## src/rtl/serial_pkg.sv

```systemverilog
// Shared definitions for the serializer/deserializer pair.
// Optional macro SERIALIZER_PARITY_EN adds the PARITY state to the enum.
package serial_pkg;

  localparam int BYTE_W = 8;
  localparam int CNT_W  = 3;

  typedef enum logic [1:0] {
    IDLE   = 2'd0,
    SEND   = 2'd1,
    DONE   = 2'd2
`ifdef SERIALIZER_PARITY_EN
    ,
    PARITY = 2'd3
`endif
  } state_t;

endpackage

```

## src/rtl/serializer.sv

```systemverilog
// Byte-to-bit serializer, MSB first, with a per-bit ready handshake.
// Optional macro SERIALIZER_PARITY_EN appends an even-parity bit after bit 7.
module serializer
  import serial_pkg::*;
(
  input  logic              clock,
  input  logic              reset,
  input  logic [BYTE_W-1:0] data_in,
  input  logic              data_valid,
  output logic              data_ack,
  output logic              serial_out,
  output logic              serial_valid,
  input  logic              serial_ready,
  output logic              busy_out,
  output logic              frame_done
);

  state_t            state;
  state_t            state_nxt;
  logic [BYTE_W-1:0] shift_reg;
  logic [CNT_W-1:0]  count;
  logic              accept;
  logic              last_bit;

  assign accept   = (state == IDLE) && data_valid;
  assign last_bit = (count == CNT_W'(BYTE_W - 1));

`ifdef SERIALIZER_PARITY_EN
  logic parity_bit;

  // Capture even parity of the byte at accept time; the shift register is
  // empty by the time the parity bit is presented.
  always_ff @(posedge clock or posedge reset) begin
    if (reset) begin
      parity_bit <= 1'b0;
    end else if (accept) begin
      parity_bit <= ^data_in;
    end
  end
`endif

  // State register.
  always_ff @(posedge clock or posedge reset) begin
    if (reset) begin
      state <= IDLE;
    end else begin
      state <= state_nxt;
    end
  end

  // Shift register, bit counter and the registered accept pulse.
  always_ff @(posedge clock or posedge reset) begin
    if (reset) begin
      shift_reg <= '0;
      count     <= '0;
      data_ack  <= 1'b0;
    end else begin
      data_ack <= accept;
      if (accept) begin
        shift_reg <= data_in;
        count     <= '0;
      end else if ((state == SEND) && serial_ready) begin
        shift_reg <= {shift_reg[BYTE_W-2:0], 1'b0};
        count     <= count + CNT_W'(1);
      end
    end
  end

  // Next-state logic and state-decoded outputs; serial_out stays 0 when not valid.
  always_comb begin
    state_nxt    = state;
    serial_out   = 1'b0;
    serial_valid = 1'b0;
    busy_out     = 1'b0;
    frame_done   = 1'b0;
    unique case (state)
      IDLE: begin
        if (data_valid) state_nxt = SEND;
      end
      SEND: begin
        serial_valid = 1'b1;
        busy_out     = 1'b1;
        serial_out   = shift_reg[BYTE_W-1];
        if (serial_ready && last_bit) begin
`ifdef SERIALIZER_PARITY_EN
          state_nxt = PARITY;
`else
          state_nxt = DONE;
`endif
        end
      end
`ifdef SERIALIZER_PARITY_EN
      PARITY: begin
        serial_valid = 1'b1;
        busy_out     = 1'b1;
        serial_out   = parity_bit;
        if (serial_ready) state_nxt = DONE;
      end
`endif
      DONE: begin
        busy_out   = 1'b1;
        frame_done = 1'b1;
        state_nxt  = IDLE;
      end
      default: begin
        state_nxt = IDLE;
      end
    endcase
  end

endmodule

```

## config.mk

```make
export PLATFORM = asap7
export DESIGN_NAME = serializer
export DESIGN_NICKNAME = d
export VERILOG_FILES = /design/src/rtl/serial_pkg.sv /design/src/rtl/serializer.sv
export SDC_FILE = /design/constraint.sdc
export NUM_CORES = 1
export LEC_CHECK = 0
export BUFFER_PORTS_ARGS = -buffer_cell BUFx4_ASAP7_75t_R
export CAP_MARGIN = 0
export CELL_PAD_IN_SITES_DETAIL_PLACEMENT = 1
export CELL_PAD_IN_SITES_GLOBAL_PLACEMENT = 1
export CORE_ASPECT_RATIO = 0.7
export CORE_MARGIN = 1.2
export CORE_UTILIZATION = 44
export CORNER = BC
export CTS_BUF_LIST = BUFx2_ASAP7_75t_R
export CTS_CLUSTER_SIZE = 28
export DETAILED_ROUTE_END_ITERATION = 16
export GPL_TIMING_DRIVEN = 0
export PLACE_DENSITY = 0.82
export SYNTH_ARGS = -nofsm -noshare
export SYNTH_HDL_FRONTEND = slang
export SYNTH_SLANG_ARGS = --single-unit
```

## constraint.sdc

```tcl
# times in ps, capacitances in fF
create_clock -name clock -period 230 [get_ports clock]
set_clock_uncertainty 20 [all_clocks]
set_input_delay 11.5 -clock clock [delete_from_list [all_inputs] [get_ports clock]]
set_output_delay 11.5 -clock clock [all_outputs]
set_load 1 [all_outputs]
```

After elaboration in Yosys (flattened, before gate mapping)

Cells that the tools add are included.

Reduce and logical (&&, ||, !) cells: 7
Mux-type cells: 11
Equal/unequal tests: 5
Add/subtract/negate cells: 1

Operator list:

| cell                                           | count |
|---|---|
| two-way mux 8 bit                              | 2 |
| two-way mux 3 bit                              | 2 |
| two-way mux 1 bit                              | 4 |
| two-way mux 2 bit                              | 2 |
| one-hot mux 2 bit (2 select lines)             | 1 |
| adder 3 x 1 -> 3 bit (second input constant)   | 1 |
| == test 3 bit (second input constant)          | 1 |
| logical AND 1 bit                              | 3 |
| == test 2 x 1 -> 1 bit (second input constant) | 1 |
| == test 2 bit (second input constant)          | 1 |
| zero test 2 bit                                | 1 |
| != test 2 x 1 -> 1 bit (second input constant) | 1 |
| != test 2 bit (second input constant)          | 1 |
| AND reduction 2 bit                            | 1 |
| nonzero test 2 bit                             | 1 |
| OR reduction 2 bit                             | 1 |

Bits of input ports: 12
Logic and storage cells: 28
Bits in registers: 14

Logic depth before layout (Yosys ltp)

Gate-level depths: netlist (run 1).

Word-level depth: 4
Mapped depth: 5

Worst setup path before layout (run 1)

No wires, ideal clock.

Kind: reg2reg
Start point: register state[1]
End point: register count[2]
Stages on the path, launching flop included: 5
Path buffers: 0
Arrival: 136.1 ps
Slack: 59.3 ps
Required time: 195.4 ps
Cell sequence: DFFASRHQNx1 -> INVx3 -> OR5x1 -> XOR2x2 -> AND2x2

Cells in the longest elaborated chain, start to end: 3
Elaborated cells on any way between the ends: 6

Ends and longest elaborated chain:

| item                                                                     | line                               | source |
|---|---|---|
| from (decl)                                                              | serializer.sv:18                   | `state_t state;` |
| from (signal assigned)                                                   | serializer.sv:47                   | `state <= state_nxt;` |
| == test 2 x 1 -> 1 bit / zero test 2 bit (equally long branches)         | serializer.sv:62, serializer.sv:25 |  |
| logical AND 1 bit (on tied branches)                                     | serializer.sv:62, serializer.sv:25 |  |
| nonzero test 2 bit (no line) / two-way mux 3 bit (equally long branches) | -                                  |  |
| to (signal assigned)                                                     | serializer.sv:64                   | `count <= count + CNT_W'(1);` |
| to (decl)                                                                | serializer.sv:21                   | `logic [CNT_W-1:0] count;` |

Several ways; a longest one is shown, not always the timed one.
A chain may end at the register's enable or synchronous reset.

Worst setup path after layout (run 1)

Start point: register state[1]
End point: register shift_reg[3]

Cells in the longest elaborated chain, start to end: 3
Elaborated cells on any way between the ends: 6

Ends and longest elaborated chain:

| item                                                           | line             | source |
|---|---|---|
| zero test 2 bit *                                              | serializer.sv:25 | `assign accept = (state == IDLE) && data_valid;` |
| logical AND 1 bit *                                            | serializer.sv:25 |  |
| net accept                                                     | serializer.sv:22 | `logic accept;` |
| two-way mux 8 bit / nonzero test 2 bit (equally long branches) | -                |  |
| to (signal assigned)                                           | serializer.sv:60 | `shift_reg <= data_in;` |
| to (signal assigned)                                           | serializer.sv:63 | `shift_reg <= {shift_reg[BYTE_W-2:0], 1'b0};` |
| to (decl)                                                      | serializer.sv:20 | `logic [BYTE_W-1:0] shift_reg;` |

Mark *: on every way through the listed nets, which the timed path passes. The rest lies on a longest branch.

==> results by group, run 1 <==
Final layout
  • Layout net count: 134
  • Final instance area: 15.1 um^2
  • Final Non-Filler Cells: 149
  • Multi-input logic area: just under 4 um^2
  • Storage element area: 5.31 um^2
  • Antenna diodes: 0
  • Max reg flops: 8
  • Share of cells above drive strength 1: 0.529
  • Layout Utilization: 0.705
  • Area grow syn2layout: 48.0%
  • Fillers: 182

Global routing
  • M3 GRT Util: 0.122
  • Global-route wire length before repair: 391 um
  • Remaining global-route overflow: 0
  • Global routing usage on M4: 0.0263
  • Total Routing Usage GR: 0.0612
  • GRT busiest layer: M3
  • Vias in the first global route: between 800 and 900
  • GR Util M2: 0.119
  • Largest net degree at the start of global routing: 15

Critical path
  • CP arrival: 188 ps
  • Critical Path RT: 230 ps
  • CP Class: flop to flop
  • Critical Path Source Type: flop
  • Crit. End Element: flop
  • Critical Path Fanout Max: 10

Synthesis
  • Synthesized cell area: 10.2 um^2
  • Gate Count Post-Synth: 66
  • Unique masters post-synth: 23
  • Primary FF master, synth: DFFASRHQNx1
  • Avg Synthesized Cell Area: 0.155 um^2
  • Post-synthesis register bit count: 14
  • Synth warnings: 1
  • Asr flop ratio synth: 1.00
  • Register area share after synthesis: 0.520

Die
  • Die ar.: 52.4 um^2
  • Die height: 6.43 um
  • Starting density of the core: 0.476
  • Die X: 8.16 um
  • Io pins: 17
  • Row Count: 14
  • Core ar.: 21.4 um^2

Hold path
  • Worst hold path class: input port to flop

Place
  • IO Port Bufs: 16
  • Dpl cell area: between 10 and 15 um^2
  • Detailed placer's ending HPWL: 152 um
  • Post-placement cell count: 123
  • GP Congestion: 0.464

Timing
  • Final period util: 0.818
  • Post-layout min period: 188 ps
  • RSZ-0062 raised after global routing: no
  • Worst hold margin: roughly 2.1 ps
  • Final Hold Vio Count: 0
  • Final setup violation count: 0
  • Max-slew violation count: 0
  • Worst Max-Slew Pin Slew: 85.9 ps
  • Slew HR: 0.731
  • FMAX: around 5300 MHz
  • Fin Setup TNS: 0 ps

Power
  • Peak VDD IR: 9.45 mV
  • Power per cell area: 30,500 nW/um^2
  • LEAKAGE: 7.36 nW

Clock network
  • Clk Latency, worst-skew pair: 32 ps
  • Clock sink count: 14
  • CTS max path bufs: 2
  • Worst-path clk slew: 19 ps
  • TritonCTS Buffers: 3
  • Root Driver: BUFx2
  • CTS tree: built
  • H-tree Lvls: 1
  • Setup Buffers After CTS: 0

Status
  • Status: finished clean

Run
  • Maxcap violations: 0

Route
  • Routed WL per cell: 1.58 um
  • Remaining DRCs: 0
  • First-pass DRT Iterations: 4
  • DR vias/cell: between 5 and 6
  • Post-DRT Antenna Nets: 0
  • Total vias in the final route: just over 800
  • WL final: about 240 um
  • Iter 0 DRT Violations: 20
## through the flow
stage / setup WS [ps] / total power, mW
after floorplan: 59.3 / 0.345
after global placement: 52.7 / 0.389
after detailed placement: 51.8 / 0.393
after CTS: 43.4 / 0.458
after global routing: 35.7 / 0.479
final: 41.9 / 0.460
## cell usage in the layout, fill, tap and decap left out, drive strengths merged
cell type,netlist,layout
AND2,5,5
AO221,3,3
DFFASRHQN,14,14
BUF,2,43
OR5,1,1
OAI21,1,1
OR4,1,1
AO21,2,2
AOI21,1,1
TIEHI,1,14
OA21,3,3
AO22,5,5
OR2,1,1
XOR2,1,1
NOR2,4,4
NAND2,4,4
OR3,2,2
INV,12,13
AND3,3,3
## synth_stat cells (all sizes together) (2+ instances only)
| cell | instances | share of area |
|---|---|---|
| AND2 | 5 | 0.043 |
| AND3 | 3 | 0.026 |
| AO21 | 2 | 0.017 |
| AO22 | 5 | 0.067 |
| AO221 | 3 | 0.047 |
| BUF | 2 | 0.029 |
| DFFASRHQN | 14 | 0.52 |
| INV | 12 | 0.060 |
| NAND2 | 4 | 0.034 |
| NOR2 | 4 | 0.034 |
| OA21 | 3 | 0.030 |
| OR3 | 2 | 0.020 |
## final timing paths
kind,start,endpoint,slack (ps),cells after the start
min in group asynchronous,reset,shift_reg[6],6,4
max,state[1],shift_reg[3],42,6
min reg2reg,count[2],state[1],25,1
max reg2reg,state[1],shift_reg[3],42,6
min,data_in[5],shift_reg[5],2,4
max in group asynchronous,reset,count[2],167,4
## critical path, stage by stage (launching register included)
cell         delay (ps)
DFFASRHQNx1          55
INVx3                10
OR3x2                35
INVx4                10
BUFx6f               15
AO22x2               17
BUFx2                12
## power by group
part	switching, mW	leakage, nW	internal [mW]
combinational	0.0923	5.59	0.137
clock	0.0311	0.163	0.0190
sequential	0.0334	1.60	0.147
total	0.157	7.36	0.304
## area by class of cell
class | count | area share
flip-flops and latches | 14 | 0.351
well taps | 28 | 0.0541
tie cells | 14 | 0.0405
clock inverters | 1 | 0.00386
plain buffers | 2 | 0.0193
repair buffers | 38 | 0.214
clock buffers | 3 | 0.0145
multi-input cells | 37 | 0.262
inverters | 12 | 0.0405
## cell families (layout without fill, tap and decap cells)
group	count (synthesis)	in the layout	share of synthesized area
XOR/XNOR	1	1	0.0157
flip-flops	14	14	0.520
AO/OA/AOI/OAI	15	15	0.184
AND/OR/NAND/NOR	21	21	0.187
other	1	14	0.00429
buffers and inverters	14	56	0.0886
## per-layer routing
layer | vias to the layer above | routed length (um)
M1 | 314 | -
M5 | 0 | 14
M2 | 429 | 79
M7 | - | 0
M6 | 0 | 0
M4 | 14 | 22
M3 | 48 | 119
## what timing repair did
action | 4_1_cts | 5_1_grt
hold buffers | 20 | 2
gates resized for setup | 0 | 0
hold endpoints to repair | 22 | 2
Note: power is estimated with default switching activity, not from simulation.
==> run 2, diff against run 1 <==
==> constraint.sdc (replaced) <==
# times in ps, capacitances in fF
create_clock -name clock -period 180 [get_ports clock]
set_clock_uncertainty 20 [all_clocks]
set_input_delay 9 -clock clock [delete_from_list [all_inputs] [get_ports clock]]
set_output_delay 9 -clock clock [all_outputs]
set_load 1 [all_outputs]
==> run 2 against run 1 <==
Net effect:
- the run now ends with negative setup slack unresolved
- power up 33%
- hold slack improved by 0.30 ps
- clock power grew 32%
- largest power group unchanged
- combinational power rose by 36%
- critical endpoint is now count[2]
- clock-buffer cell count stayed put
- utilization up 3.1 points
- cell count increased by 5.4%
- design area grew 4.3%
- worst setup slack got worse by 44 ps
- first-iteration DRC count rose by 55%
- maximum frequency increased by 3.3%
- sequential share of layout area decreased by 1.5 points
==> results by group, run 2 (synthesis results as in run 1) <==
Clock network
  • CTS tree: built (unchanged)
  • CTS max path bufs: 2 (unchanged)
  • TritonCTS Buffers: 3 (unchanged)
  • PostCTS Resize Cnt: 0 (unchanged)
  • Clock sink count: 14 (unchanged)
  • H-tree Lvls: 1 (unchanged)
  • Root Driver: BUFx2 (unchanged)
  • Worst-path clk slew: 20 ps (was 19 ps)
  • Clk Latency, worst-skew pair: 32 ps (about the same)

Timing
  • Slew HR: 0.719 (was 0.731)
  • Final Hold Vio Count: 0 (unchanged)
  • Final period util: 1.01 (was 0.818)
  • Worst hold margin: 2.39 ps (was 2.09 ps)
  • RSZ-0062 raised after global routing: yes (was no)
  • Final setup violation count: 2 (was 0)
  • Worst Max-Slew Pin Slew: 89.8 ps (was 85.9 ps)
  • PnR worst setup slack: -2.03 ps (was 41.9 ps)
  • Post-layout min period: 182 ps (was 188 ps)
  • FMAX: 5490 MHz (was 5320 MHz)
  • Max-slew violation count: 0 (unchanged)

Critical path
  • CP arrival: 184 ps (was 188 ps)
  • Critical Path Source Type: flop (unchanged)
  • Cell family with most CP delay: simple AND/OR/NAND/NOR gates (was flip-flops)
  • Critical Path Fanout Max: 3 (was 10)
  • FF-to-FF Start: state[0] (was state[1])
  • Crit. End Element: flop (unchanged)
  • Buf/Inv on CP: 1 (was 4)
  • R2r setup slk: -2 ps (was 42 ps)
  • Critical-path cell with the highest stage delay: DFFASRHQNx1 (unchanged)
  • Beginning of the critical path: state[0] (was state[1])
  • Critical Path RT: 182 ps (was 230 ps)
  • Critical path cell sequence: BUFx3 -> OR5x1 -> XOR2x2 -> AND2x2 (was INVx3 -> OR3x2 -> INVx4 -> BUFx6f -> AO22x2 -> BUFx2)
  • CP Class: flop to flop (unchanged)
  • Max incr delay on CP: 51 ps (was 55 ps)

Final layout
  • Most common cell after layout, fill and taps aside: BUFx2 (unchanged)
  • Layout net count: 142 (was 134)
  • Most frequent cells in the layout: 28 x BUFx2, 16 x BUFx4, 14 x DFFASRHQNx1, 14 x TIEHIx1, 9 x INVx1 (was 25 x BUFx2, 16 x BUFx4, 14 x DFFASRHQNx1, 14 x TIEHIx1, 9 x INVx1)
  • Share of cells above drive strength 1: 0.558 (was 0.529)
  • Area grow syn2layout: 54.4% (was 48.0%)
  • Layout Utilization: 0.735 (was 0.705)
  • Antenna diodes: 0 (unchanged)
  • Max reg flops: 8 (unchanged)

Route
  • Remaining DRCs: 0 (unchanged)
  • Iter 0 DRT Violations: 31 (was 20)
  • Total vias in the final route: 966 (was 805)
  • First-pass DRT Iterations: 2 (was 4)
  • Routed WL per cell: 2.22 um (was 1.58 um)
  • DR vias/cell: 6.15 (was 5.40)
  • Post-DRT Antenna Nets: 0 (unchanged)
  • WL final: 349 um (was 235 um)

Die
  • Die ar.: 52.4 um^2 (unchanged)
  • Die X: 8.16 um (unchanged)
  • Starting density of the core: 0.476 (unchanged)
  • Row Count: 14 (unchanged)
  • Core ar.: 21.4 um^2 (unchanged)
  • Io pins: 17 (unchanged)
  • Die height: 6.43 um (unchanged)

Place
  • GP Congestion: 0.464 (unchanged)
  • Worst slack, placed: 1.84 ps (was 51.8 ps)
  • Detailed placer's ending HPWL: 152 um (unchanged)
  • IO Port Bufs: 16 (unchanged)

Power
  • LEAKAGE: 8.09 nW (was 7.36 nW)
  • Power per cell area: 38,900 nW/um^2 (was 30,500 nW/um^2)
  • Peak VDD IR: 14.1 mV (was 9.45 mV)

Status
  • Status: finished with violations (was finished clean)
  • Failing checks: negative setup slack

Global routing
  • Global-route wire length before repair: 449 um (was 391 um)
  • Total Routing Usage GR: 0.0714 (was 0.0612)
  • Largest net degree at the start of global routing: 15 (unchanged)
  • Remaining global-route overflow: 0 (unchanged)
  • Vias in the first global route: 904 (was 828)

Run
  • Maxcap violations: 0 (unchanged)

Hold path
  • Worst hold path class: input port to async pin (was input port to flop)
==> run 2: cell types whose count changed in the layout (fill, tap and decap cells not counted), sizes merged <==
cell / previous run / this run
BUF: 43 / 51
==> run 2: power by group <==
group / total (mW) / switching (mW) / leakage (nW) / internal, mW
logic: 0.313 / 0.131 / 6.33 / 0.182
registers: 0.234 / 0.0456 / 1.60 / 0.188
clock network: 0.0661 / 0.0417 / 0.163 / 0.0244
==> run 2: timing repair <==
action / 4_1_cts / 5_1_grt
pin swaps: 1 / 3
gates cloned: 0 / 0
endpoints found under the setup margin: 2 / 5
hold buffers: 25 / 0
endpoints found under the hold margin: 24 / 0
setup buffers: 3 / 2
==> run 2: layout make-up <==
class                           instances  area (um^2)
Fill cell                             162         5.67
Sequential cell                        14         5.31
Multi-Input combinational cell         37         3.95
Timing Repair Buffer                   46         3.89
Tap cell                               28        0.816
Inverter                               12        0.612
Tie cell                               14        0.612
Buffer                                  2        0.292
Clock buffer                            3        0.219
Clock inverter                          1       0.0583
==> run 2: layer usage <==
metal | share of wire | GRT usage | routed length, um
M4 | 0.11 | 0.0256 | 37
M2 | 0.33 | 0.141 | 116
M3 | 0.52 | 0.149 | 182
M7 | 0 | 0 | 0
M6 | 0 | 0 | 0
M5 | 0.037 | 0.0316 | 13
==> run 2: worst register-to-register path, stage by stage, from the launching register on <==
cell,delay [ps]
DFFASRHQNx1,51
BUFx3,19
OR5x1,39
XOR2x2,28
AND2x2,14
==> run 2: worst paths after layout <==
check | to | cells past startpoint
max | count[2] | 4
max in group asynchronous | state[1] | 4
min | data_ack | 4
min in group clock | shift_reg[4] | 4
max reg2reg | count[2] | 4
min reg2reg | shift_reg[0] | 2
==> run 2: metrics by stage <==
stage,cell area [um^2],power (mW),TNS [ps],instances
finish,15.8,0.612,-2.82,157
global route,15.8,0.632,-12.5,157
CTS,15.6,0.585,0,155
detailed placement,13.2,0.502,0,123
global placement,13.2,0.498,0,123
floorplan,10.8,0.441,0,79
==> run 3, diff against run 2 <==
--- a/config.mk
+++ b/config.mk
@@ -9,15 +9,14 @@
 export CAP_MARGIN = 0
 export CELL_PAD_IN_SITES_DETAIL_PLACEMENT = 1
 export CELL_PAD_IN_SITES_GLOBAL_PLACEMENT = 1
-export CORE_ASPECT_RATIO = 0.7
+export CORE_ASPECT_RATIO = 1.4
 export CORE_MARGIN = 1.2
-export CORE_UTILIZATION = 44
+export CORE_UTILIZATION = 42
 export CORNER = BC
-export CTS_BUF_LIST = BUFx2_ASAP7_75t_R
 export CTS_CLUSTER_SIZE = 28
 export DETAILED_ROUTE_END_ITERATION = 16
 export GPL_TIMING_DRIVEN = 0
-export PLACE_DENSITY = 0.82
+export PLACE_DENSITY = 0.79
 export SYNTH_ARGS = -nofsm -noshare
 export SYNTH_HDL_FRONTEND = slang
 export SYNTH_SLANG_ARGS = --single-unit
==> run 3 against run 2 <==
Net effect:
- the run now ends clean
- sequential cell count stayed put
- critical path depth unchanged
- cell count up 7.6%
- via count fell by 12%
- combinational power is 7.3% lower
- hold slack improved by 1.4 ps
- non-clock buffer count decreased by 2
- worst setup slack better by 4.5 ps
- sequential share of layout area decreased by 0.64 points
- design area rose by 1.9%
- utilization down 4.5 points
- largest cell class unchanged
- largest power group unchanged
==> results by group, run 3 (synthesis results as in run 1) <==
Status
  • Status: finished clean (was finished with violations)

Route
  • Post-DRT Antenna Nets: 0 (unchanged)
  • First-pass DRT Iterations: 2 (unchanged)
  • Routed WL per cell: 1.38 um (was 2.22 um)
  • WL final: 233 um (was 349 um)
  • Remaining DRCs: 0 (unchanged)
  • Iter 0 DRT Violations: 18 (was 31)
  • Total vias in the final route: 849 (was 966)
  • DR vias/cell: 5.02 (was 6.15)

Place
  • IO Port Bufs: 16 (unchanged)
  • GP Congestion: 0.454 (was 0.464)
  • Detailed placer's ending HPWL: 142 um (was 152 um)
  • Post-placement cell count: 137 (was 123)

Clock network
  • Worst-path clk slew: 19 ps (was 20 ps)
  • CTS tree: built (unchanged)
  • CTS max path bufs: 2 (unchanged)
  • Root Driver: BUFx2 (unchanged)
  • Clock sink count: 14 (unchanged)
  • TritonCTS Buffers: 3 (unchanged)
  • Clk Latency, worst-skew pair: 31 ps (was 32 ps)
  • H-tree Lvls: 1 (unchanged)

Critical path
  • R2R cell count: 4 (unchanged)
  • CP Class: flop to flop (unchanged)
  • Critical Path Source Type: flop (unchanged)
  • Critical Path RT: 180 ps (was 182 ps)
  • Crit. End Element: flop (unchanged)
  • R2r setup slk: 2 ps (was -2 ps)
  • Critical Path Fanout Max: 4 (was 3)
  • CP arrival: 178 ps (was 184 ps)

Timing
  • Fin Setup TNS: 0 ps (was -2.82 ps)
  • Worst hold margin: 3.81 ps (was 2.39 ps)
  • Slew HR: 0.717 (was 0.719)
  • FMAX: 5630 MHz (was 5490 MHz)
  • Post-layout min period: 178 ps (was 182 ps)
  • Final Hold Vio Count: 0 (unchanged)
  • RSZ-0062 raised after global routing: yes (unchanged)
  • Final setup violation count: 0 (was 2)
  • Worst Max-Slew Pin Slew: 90.6 ps (was 89.8 ps)
  • Final period util: 0.987 (was 1.01)
  • Max-slew violation count: 0 (unchanged)

Power
  • LEAKAGE: 7.94 nW (was 8.09 nW)
  • Switching Power: 0.197 mW (was 0.218 mW)
  • Power per cell area: 37,800 nW/um^2 (was 38,900 nW/um^2)
  • Peak VDD IR: 10.7 mV (was 14.1 mV)
  • Clk network pwr share: 0.142 (was 0.108)
  • Reg power frac: 0.381 (about the same)
  • Switching portion of total power: 0.324 (was 0.356)
  • Internal power: 0.411 mW (was 0.394 mW)
  • Comb pwr share: 0.477 (was 0.511)

Final layout
  • Most common cell after layout, fill and taps aside: BUFx2 (unchanged)
  • Most frequent cells in the layout: 28 x BUFx2, 15 x BUFx4, 14 x DFFASRHQNx1, 14 x TIEHIx1, 9 x INVx1 (was 28 x BUFx2, 16 x BUFx4, 14 x DFFASRHQNx1, 14 x TIEHIx1, 9 x INVx1)
  • Antenna diodes: 0 (unchanged)
  • Layout net count: 140 (was 142)
  • Final Non-Filler Cells: 169 (was 157)
  • Fillers: 194 (was 162)
  • Share of cells above drive strength 1: 0.551 (was 0.558)
  • Area grow syn2layout: 57.4% (was 54.4%)
  • Max reg flops: 8 (unchanged)

Die
  • Core ar.: 23.3 um^2 (was 21.4 um^2)
  • Die height: 8.23 um (was 6.43 um)
  • Io pins: 17 (unchanged)
  • Die ar.: 54.1 um^2 (was 52.4 um^2)
  • Die X: 6.57 um (was 8.16 um)
  • Row Count: 21 (was 14)
  • Starting density of the core: 0.439 (was 0.476)

Global routing
  • Global-route wire length before repair: 393 um (was 449 um)
  • Total Routing Usage GR: 0.0583 (was 0.0714)
  • Vias in the first global route: 901 (was 904)
  • Largest net degree at the start of global routing: 15 (unchanged)
  • Remaining global-route overflow: 0 (unchanged)

Hold path
  • Worst hold path class: input port to flop (was input port to async pin)
  • Worst Hold Depth: 5

Run
  • Maxcap violations: 0 (unchanged)
[run 3: cell types whose count changed in the layout (fill, tap and decap cells not counted)]
| cell | before | now |
|---|---|---|
| BUFx6f | 2 | 1 |
| BUFx4f | 0 | 1 |
| BUFx8 | 0 | 1 |
| BUFx3 | 5 | 4 |
| BUFx4 | 16 | 15 |
| INVx2 | 2 | 1 |
[run 3: layout make-up]
type,instances,area (um^2),area share
plain buffers,1,0.146,0.00907
repair buffers,45,3.82,0.238
multi-input cells,37,3.95,0.246
clock buffers,4,0.394,0.0245
tie cells,14,0.612,0.0381
flip-flops and latches,14,5.31,0.330
well taps,42,1.22,0.0762
inverters,12,0.612,0.0381
[run 3: worst max-delay path, cell delays in order, from the launching register on]
cell,delay (ps)
DFFASRHQNx1,55
INVx3,10
OR5x1,40
XOR2x2,27
AND2x2,14
[run 3: path summary, 6_finish.rpt]
path,end,from
worst max register to register,count[2],state[1]
max in group asynchronous,shift_reg[6],reset
worst min register to register,state[1],count[2]
min in group asynchronous,shift_reg[1],reset
worst min-delay path,data_ack,data_valid
worst max-delay path,count[2],state[1]
[run 3: metrics by stage]
step                instance area, um^2   util  total power, mW  setup slack [ps]
floorplan                          10.8      -            0.441              9.27
global placement                   13.6  0.586            0.498              2.50
detailed placement                 13.6  0.586            0.500              2.32
CTS                                16.0  0.689            0.605              1.12
global route                       16.1  0.690            0.633             -2.49
finish                             16.1  0.690            0.608              2.43
[run 3: power by group through the flow]
stage               sequential, mW  combinational [mW]  clock [mW]
floorplan                    0.229               0.211           0
global placement             0.233               0.264           0
detailed placement           0.235               0.265           0
CTS                          0.232               0.285      0.0877
global route                 0.234               0.306      0.0920
finish                       0.231               0.290      0.0863
[run 3: timing repair]
item                                   4_1_cts  5_1_grt
setup endpoints to repair                    2        4
endpoints found under the hold margin       24        0
hold buffers                                25        0
resized for setup                            0        1
pin swaps                                    1        3
setup buffers                                2        2
[run 3: routing by layer]
layer	share of wire	up-vias	wire, um	global-route usage
M1	-	326	-	-
M2	0.35	461	81	0.115
M3	0.55	45	128	0.125
M4	0.043	17	10	0.0158
M5	0.052	0	12	0.0275
M6	0	0	0	0
M7	0	-	0	0
